**src/rtl/halfduplex_port.sv**
```systemverilog
// Half-duplex tristate pad port: one command at a time, write drive with bus turnaround, read sample.
// Optional macro HALFDUPLEX_PORT_SYNC_EN puts a 2-flop synchronizer on the pad input.
module halfduplex_port #(
  parameter int unsigned N  = 8,
  parameter int unsigned TA = 2
) (
  input  logic         clk,
  input  logic         reset,
  input  logic         cmd_valid,
  output logic         cmd_ready,
  input  logic         cmd_write,
  input  logic [N-1:0] cmd_data,
  output logic         rsp_valid,
  input  logic         rsp_ready,
  output logic [N-1:0] rsp_data,
  output logic         strobe,
  output logic [N-1:0] oe,
  output logic [N-1:0] out,
  input  logic [N-1:0] in
);

  localparam int unsigned CNT_W = 4;
`ifdef HALFDUPLEX_PORT_SYNC_EN
  localparam int unsigned SYNC_STAGES = 2;
`else
  localparam int unsigned SYNC_STAGES = 1;
`endif
  localparam logic [CNT_W-1:0] TURN_LOAD = CNT_W'(TA - 1);
  localparam logic [CNT_W-1:0] WAIT_LOAD = CNT_W'(SYNC_STAGES - 1);

  typedef enum logic [2:0] {
    IDLE, WR_SETUP, WR_STROBE, WR_HOLD, TURN, RD_STROBE, RD_WAIT, RD_RSP
  } state_t;

  state_t           state, state_n;
  logic [CNT_W-1:0] cnt, cnt_n;
  logic [N-1:0]     sync_q;
  logic [N-1:0]     oe_n, out_n, rsp_data_n;
  logic             strobe_n, cmd_ready_n, rsp_valid_n;
  logic             accept, drive_n;

  // Pad input capture
`ifdef HALFDUPLEX_PORT_SYNC_EN
  logic [N-1:0] sync_meta;
  always_ff @(posedge clk or posedge reset) begin
    if (reset) begin
      sync_meta <= '0;
      sync_q    <= '0;
    end else begin
      sync_meta <= in;
      sync_q    <= sync_meta;
    end
  end
`else
  always_ff @(posedge clk or posedge reset) begin
    if (reset) sync_q <= '0;
    else       sync_q <= in;
  end
`endif

  // State, counter and registered outputs
  always_ff @(posedge clk or posedge reset) begin
    if (reset) begin
      state     <= IDLE;
      cnt       <= '0;
      oe        <= '0;
      out       <= '0;
      strobe    <= 1'b0;
      cmd_ready <= 1'b0;
      rsp_valid <= 1'b0;
      rsp_data  <= '0;
    end else begin
      state     <= state_n;
      cnt       <= cnt_n;
      oe        <= oe_n;
      out       <= out_n;
      strobe    <= strobe_n;
      cmd_ready <= cmd_ready_n;
      rsp_valid <= rsp_valid_n;
      rsp_data  <= rsp_data_n;
    end
  end

  // Next state; outputs are decoded from the next state so they are valid in the state's own cycle
  always_comb begin
    state_n     = state;
    cnt_n       = cnt;
    rsp_data_n  = rsp_data;
    oe_n        = '0;
    out_n       = '0;
    strobe_n    = 1'b0;
    cmd_ready_n = 1'b0;
    rsp_valid_n = 1'b0;
    drive_n     = 1'b0;
    accept      = cmd_valid & cmd_ready;

    case (state)
      IDLE:      if (accept) state_n = cmd_write ? WR_SETUP : RD_STROBE;
      WR_SETUP:  state_n = WR_STROBE;
      WR_STROBE: state_n = WR_HOLD;
      WR_HOLD: begin
        state_n = TURN;
        cnt_n   = TURN_LOAD;
      end
      TURN: begin
        if (cnt == '0) state_n = IDLE;
        else           cnt_n   = CNT_W'(cnt - 1'b1);
      end
      RD_STROBE: begin
        state_n = RD_WAIT;
        cnt_n   = WAIT_LOAD;
      end
      RD_WAIT: begin
        if (cnt == '0) begin
          state_n    = RD_RSP;
          rsp_data_n = sync_q;
        end else begin
          cnt_n = CNT_W'(cnt - 1'b1);
        end
      end
      RD_RSP:    if (rsp_ready) state_n = IDLE;
      default:   state_n = IDLE;
    endcase

    drive_n     = (state_n == WR_SETUP) || (state_n == WR_STROBE) || (state_n == WR_HOLD);
    oe_n        = drive_n ? '1 : '0;
    strobe_n    = (state_n == WR_STROBE) || (state_n == RD_STROBE);
    cmd_ready_n = (state_n == IDLE);
    rsp_valid_n = (state_n == RD_RSP);

    // out doubles as the write-data latch: loaded on acceptance, held while driving
    if (state == IDLE && accept && cmd_write) out_n = cmd_data;
    else if (drive_n)                         out_n = out;
  end

endmodule
```
**config.mk**
```make
export PLATFORM = ihp-sg13g2
export DESIGN_NAME = halfduplex_port
export DESIGN_NICKNAME = d
export VERILOG_FILES = /design/src/rtl/halfduplex_port.sv
export SDC_FILE = /design/constraint.sdc
export NUM_CORES = 1
export LEC_CHECK = 0
export BUFFER_PORTS_ARGS = -buffer_cell sg13g2_buf_4
export CORE_UTILIZATION = 55
export CTS_CLUSTER_SIZE = 7
export DETAILED_ROUTE_END_ITERATION = 10
export HOLD_SLACK_MARGIN = 0.05
export PLACE_DENSITY = 0.86
export SLEW_MARGIN = 20
export SYNTH_ARGS = -nofsm -noshare
export SYNTH_HDL_FRONTEND = slang
export SYNTH_SLANG_ARGS = --single-unit
```
**constraint.sdc**
```tcl
create_clock -name clk -period 1.95 [get_ports clk]
set_input_delay 0.195 -clock clk [delete_from_list [all_inputs] [get_ports clk]]
set_output_delay 0.195 -clock clk [all_outputs]
set_load 0.03 [all_outputs]
```
==> results of run 1 <==
## power breakdown
part	switching, mW	internal (mW)
Clock	0.172	0.177
Combinational	0.456	0.370
Sequential	0.0835	1.20
Total	0.711	1.75
## critical path, delay by kind of cell, from the launching register on
family / cells / cell delay (ns)
simple gates: 2 / 0.63
mux: 1 / 0.24
flops: 1 / 0.22
## metrics by stage
step / instance area [um2] / hold slack [ns]
CTS: 3630 / 0.0504
global placement: 3380 / 0.287
floorplan: 2720 / 0.227
detailed placement: 3380 / 0.287
finish: 3670 / 0.140
global route: 3670 / 0.135
## layout make-up
| cell class | instances | area [um2] | area share [%] |
|---|---|---|---|
| sequential | 35 | 1710 | 46.8 |
| timing repair buffer | 66 | 893 | 24.4 |
| clock buffer | 9 | 131 | 3.56 |
| inverter | 13 | 70.8 | 1.93 |
| multi-input combinational | 76 | 829 | 22.6 |
| clock inverter | 5 | 27.2 | 0.743 |
## cells by family after synthesis
| family | after synthesis | share of synthesized area, % |
|---|---|---|
| compound gates | 23 | 8.19 |
| flops | 35 | 63.0 |
| mux | 9 | 6.00 |
| simple gates | 44 | 16.3 |
| buf+inv | 27 | 6.60 |
## registers in the layout, summed over array words and instances, names as in the netlist
signal and cells:
out 8, rsp_data 8, sync_q 8, cnt 4
state 3, cmd_ready 1, oe 1, rsp_valid 1
strobe 1
## worst max-delay path by stage
stage	startpoint	endpoint	slack, ns	depth (start not counted)
4_1_cts	cnt[0]$_DFFE_PP0P_	rsp_data[0]$_DFFE_PP0P_	0.76	3
3_5_place_dp	cnt[0]$_DFFE_PP0P_	rsp_data[0]$_DFFE_PP0P_	0.77	3
3_3_place_gp	cnt[0]$_DFFE_PP0P_	rsp_data[5]$_DFFE_PP0P_	0.81	3
2_1_floorplan	cnt[0]$_DFFE_PP0P_	rsp_data[0]$_DFFE_PP0P_	0.88	3
6_report	cnt[0]$_DFFE_PP0P_	rsp_data[0]$_DFFE_PP0P_	0.74	3
5_1_grt	cnt[0]$_DFFE_PP0P_	rsp_data[7]$_DFFE_PP0P_	0.69	3
## repair_timing
action                                  CTS  global route
hold buffers                              6             2
endpoints found under the setup margin    0             0
hold endpoints to repair                  6             2
## layer usage
| layer | wire [um] | global-route usage, % | share of wire, % | vias to the layer above |
|---|---|---|---|---|
| Metal4 | 211 | 0.310 | 3.9 | 0 |
| Metal3 | 2220 | 10.2 | 41 | 47 |
| Metal5 | 0 | 0 | 0 | - |
| Metal2 | 2930 | 19.2 | 55 | 560 |
| Metal1 | - | - | - | 636 |
## cells in the final DEF (no fill, tap or decap), drive strengths merged
cell type,synthesis,final
a221oi,1,1
inv,13,18
buf,14,67
nand3,4,4
or2,2,2
dfrbpq,35,35
nor3,4,4
nor4,1,1
o21ai,10,10
nand2,1,1
nand2b,7,7
nand4,11,11
or4,2,2
a21o,2,2
dlygate4sd3,0,8
and2,3,3
mux2,9,9
nand3b,2,2
nor2,5,5
nor2b,1,1
a22oi,1,1
a21oi,9,9
or3,1,1
==> impl_results.md, run 1 <==
- Max_cap viols: 0
- Number of global-route vias before repair: 1289
- DP Wirelength: 4.12 mm
- Minimum clock period: 1.21 ns
- Final Cycle Share: 62.0%
- Cells after Synth: 138
- Share of layout cells above drive strength 1: 28.9%
- H-tree Lvls: 3
- Vias per cell: 6.09
- Reg2reg path depth: 3
- CORE AREA: 4770 um2
- Routed WL: 5.36 mm
- Post-Place Cells: 182
- Final Hold Vio Count: 0
- Ports: 48
- Yosys reg bits: 35
- Critical Path AT: 1.31 ns
- Remaining global-route overflow: 0
- Post-CTS sizing: 0
- Synth area leaders: dfrbpq_1, mux2_1, nand4_1, buf_1, o21ai_1
- Via count: 1243
- Rows: 18
- Hold Path Sink: out[3]$_DFFE_PP0P_
- Most numerous cell in the Yosys netlist: dfrbpq_1
- CP Class: register to register
- 1st-iter DRT viols: 101
- Worst-path clk slew: 0.04 ns
- Synth top area share: 63.0%
- Yosys warnings: 1
- Pwr/cell area: 671 nW/um2
- Final core occ: 76.9%
- CTS tree: built
- Post-CTS Setup Repair Bufs: 0
- Main flop type after synthesis: dfrbpq_1
- Diode count: 0
- Worst setup margin: 0.741 ns
- R2r setup slk: 0.74 ns
- Hold Startpoint: cmd_data[3]
- Setup TNS: 0 ns
- Nets: 222
- Status: finished, final reports clean
- Root buffer cell: buf_4
- Worst hold path type: primary input to register
- N_taps: 0
- R2r endpoint: rsp_data[0]$_DFFE_PP0P_
- Synthesized cell area: 2720 um2
- Cell chain of the critical path: or4_2 -> nor3_2 -> mux2_1
- Achievable clock frequency: 827 MHz
- RSZ-0062 raised after global routing: no
- Gpl congestion: 0.469
- Hold Crit Depth: 3
- Worst Tran Pin Value: 0.373 ns
- Total GRT Usage: 7.13%
- Critical-path top delay cell: nor3_2
- Critical Path End Type: register
- Syn Nets: 159
- Syn_area_per_cell: 19.7 um2
- VDD IR max: 3.71 mV
- Worst endpoint required time: 2.06 ns
- Worst slew margin: 85.1%
- # DRC: 0
- Clock latency on the worst-skew pair: 0.22 ns
- Initial antenna violation count: 0
- Final Power: 2.46 mW
- Sequential share of the synthesized area: 63.0%
- DIE HEIGHT: 105 um
- PortBufs: 47
- Die area: 11100 um2
- Final setup vio count: 0
- Initial core utilization: 57.1%
- Final slew viol count: 0
- Global-route wire length before repair: 8.39 mm
- Cell variety after synth: 24
- Synth-to-Final Area Change: 34.6%
- Clock Path Buffers: 2
- Leakage power: 102 nW
- CTS sink cnt: 35
- Drt first pass iters: 4
- RR Startpoint: cnt[0]$_DFFE_PP0P_
- Critical Path Max Stage Delay: 0.33 ns
- Max-fanout violation count: 0
- Total CTS buffers: 9
- Clock skew: 0.00588 ns
- Pre-CTS setup slack: 0.765 ns
- WL/cell: 26.3 um
- Number of nets still failing antenna checks after routing: 0
- CP max FO: 8
- Post-synth top cells: dfrbpq_1, buf_1, inv_1
- Largest area contributor in the netlist: dfrbpq_1
- Largest net degree at the start of global routing: 9
- FILL cells: 180
- CP Launch Type: register
- Die X: 105 um
- Fin cells: 204
Note: power is estimated with default switching activity, not from simulation.
==> run 2, diff against run 1 <==
Settings changed: CORE_UTILIZATION 55 to 46, PLACE_DENSITY 0.86 to 0.76.
Clock period 1.95 ns to 1.05 ns, I/O delays scaled along.
==> run 2 against run 1 <==
Compared with the run above: core utilization is 6.7 points lower; worst hold slack worse by 0.081 ns; first-iteration DRC count is 11% lower; final area is 4.9% higher; global-route usage is 0.61 points lower; flip-flop and latch count stayed put; maximum frequency is 24% higher.
==> impl_results.md, run 2 (synthesized netlist as in run 1, its figures left out) <==
- CORE AREA: 5480 um2
- Number of nets still failing antenna checks after routing: 0
- CP Launch Type: register
- Vias per cell: 5.79
- WL/cell: 25.4 um
- Worst endpoint required time: 1.15 ns
- Total GRT Usage: 6.51%
- Most frequent cells in the layout: buf_4, dfrbpq_1, inv_1, dlygate4sd3_1, buf_1
- Seq pwr share: 51.1%
- Die X: 112 um
- Die area: 12500 um2
- Reg2reg path depth: 4
- Global-route wire length before repair: 8.83 mm
- Cell chain of the critical path: or4_2 -> nor3_2 -> buf_8 -> mux2_1
- Remaining global-route overflow: 0
- Achievable clock frequency: 1030 MHz
- Routed WL: 5.52 mm
- Nets: 235
- CP Launch Point: cnt[2]$_DFFE_PP0P_
- RR Startpoint: cnt[2]$_DFFE_PP0P_
- Final setup vio count: 0
- Sequential cell area: 1710 um2
- Worst slew margin: 92.1%
- Drt first pass iters: 4
- H-tree Lvls: 3
- Design area: 3840 um2
- Via count: 1256
- Root buffer cell: buf_4
- Clock Path Buffers: 2
- Worst hold path type: primary input to register
- Path length in cells of the critical path: 4
- Most common cell after layout, fill and taps aside: buf_4
- Synth-to-Final Area Change: 41.2%
- N_taps: 0
- Initial antenna violation count: 0
- CTS tree: built
- Minimum clock period: 0.975 ns
- # DRC: 0
- DP Wirelength: 4.14 mm
- Critical Path Max Stage Delay: 0.27 ns
- Dpl cell area: 3460 um2
- Multi-input gate area: 829 um2
- Worst Tran Pin Value: 0.198 ns
- Clock skew: 0.00529 ns
- RSZ-0062 raised after global routing: no
- Combinational power share: 34.9%
- Status: finished, final reports clean
- Diode count: 0
- Setup TNS: 0 ns
- PortBufs: 47
- R2r setup slk: 0.08 ns
- Final Hold Vio Count: 0
- Initial core utilization: 49.7%
- Largest net degree at the start of global routing: 9
- Clock power frac: 14.0%
- Leakage power: 138 nW
- Cell class contributing the biggest share of worst-path delay: simple AND/OR/NAND/NOR gates
- Rows: 19
- R2r endpoint: rsp_data[6]$_DFFE_PP0P_
- CP max FO: 8
- CP Class: register to register
- DIE HEIGHT: 112 um
- Max_cap viols: 0
- Ports: 48
- Switching Fraction: 28.4%
- Share of layout cells above drive strength 1: 30.0%
- CTS sink cnt: 35
- FILL cells: 233
- Final slew viol count: 0
- Final Cycle Share: 92.9%
- VDD IR max: 8.51 mV
- Worst path bufs/invs: 1
- Switch Pwr: 1.31 mW
- Total CTS buffers: 9
- Critical Path AT: 1.07 ns
- Top flop regs: out x8, rsp_data x8, sync_q x8
- Number of global-route vias before repair: 1369
- Critical-path top delay cell: or4_2
- Critical Path End Type: register
- Max-fanout violation count: 0
- Clock latency on the worst-skew pair: 0.22 ns
- Gpl congestion: 0.476
- Pwr/cell area: 1200 nW/um2
- Crit path to: rsp_data[6]$_DFFE_PP0P_
- Worst-path clk slew: 0.04 ns
- Power Internal: 3.31 mW
- 1st-iter DRT viols: 90
## run 2: cell types whose count changed in the layout (fill, tap and decap cells not counted)
cell and change:
buf_8 +2, dlygate4sd3_1 +5, buf_1 +2, buf_2 +4
## run 2: how the worst min path moves through the flow
| stage | end | cells after the start | startpoint | slack, ns |
|---|---|---|---|---|
| after floorplan | sync_q[0]$_DFF_PP0_ | 0 | in[0] | 0.14 |
| after global placement | sync_q[4]$_DFF_PP0_ | 1 | in[4] | 0.20 |
| after detailed placement | sync_q[6]$_DFF_PP0_ | 1 | in[6] | 0.20 |
| after CTS | out[6]$_DFFE_PP0P_ | 3 | cmd_data[6] | 0.05 |
| after global routing | out[4]$_DFFE_PP0P_ | 3 | cmd_data[4] | 0.06 |
| final | out[6]$_DFFE_PP0P_ | 3 | cmd_data[6] | 0.06 |
## run 2: per-layer routing
| layer | global-route usage [%] | routed length (um) | vias to the layer above |
|---|---|---|---|
| Metal4 | 0.268 | 213 | 2 |
| Metal5 | 0 | 2 | - |
| Metal3 | 9.25 | 2190 | 39 |
| Metal2 | 17.6 | 3120 | 560 |
| Metal1 | - | - | 655 |
## run 2: power by group through the flow
stage               logic [mW]  clock network (mW)  registers, mW
floorplan                0.797                   0           2.54
global placement          1.50                   0           2.37
detailed placement        1.55                   0           2.38
CTS                       1.60               0.656           2.36
global route              1.74               0.718           2.38
finish                    1.61               0.650           2.36
## run 2: stage by stage
step	hold slack [ns]	utilization, %	power, mW	std cells	setup slack (ns)
after global routing	0.0553	70.1	4.85	217	0.0313
after floorplan	0.137	-	3.34	138	0.000517
after global placement	0.197	63.2	3.88	190	0.103
after CTS	0.0528	69.6	4.61	216	0.0518
after detailed placement	0.197	63.2	3.93	190	0.0720
final	0.0591	70.1	4.63	217	0.0751
## run 2: layout make-up
type	count	share of cell area [%]
Clock buffer	9	3.40
Clock inverter	5	0.708
Inverter	13	1.84
Multi-Input combinational cell	76	21.6
Sequential cell	35	44.6
Timing Repair Buffer	79	27.9
## run 2: repair_timing
action / CTS / global route
hold endpoints to repair: 12 / 1
setup endpoints to repair: 0 / 4
resized for setup: 0 / 2
hold buffers: 12 / 1
setup buffers: 0 / 0
## run 2: tightest hold or removal path, delay by kind of cell
family | cells | cell delay (ns)
buffers and inverters | 1 | 0.06
AOI/OAI and AO/OA | 1 | 0.05
and+or+nand+nor | 1 | 0.04
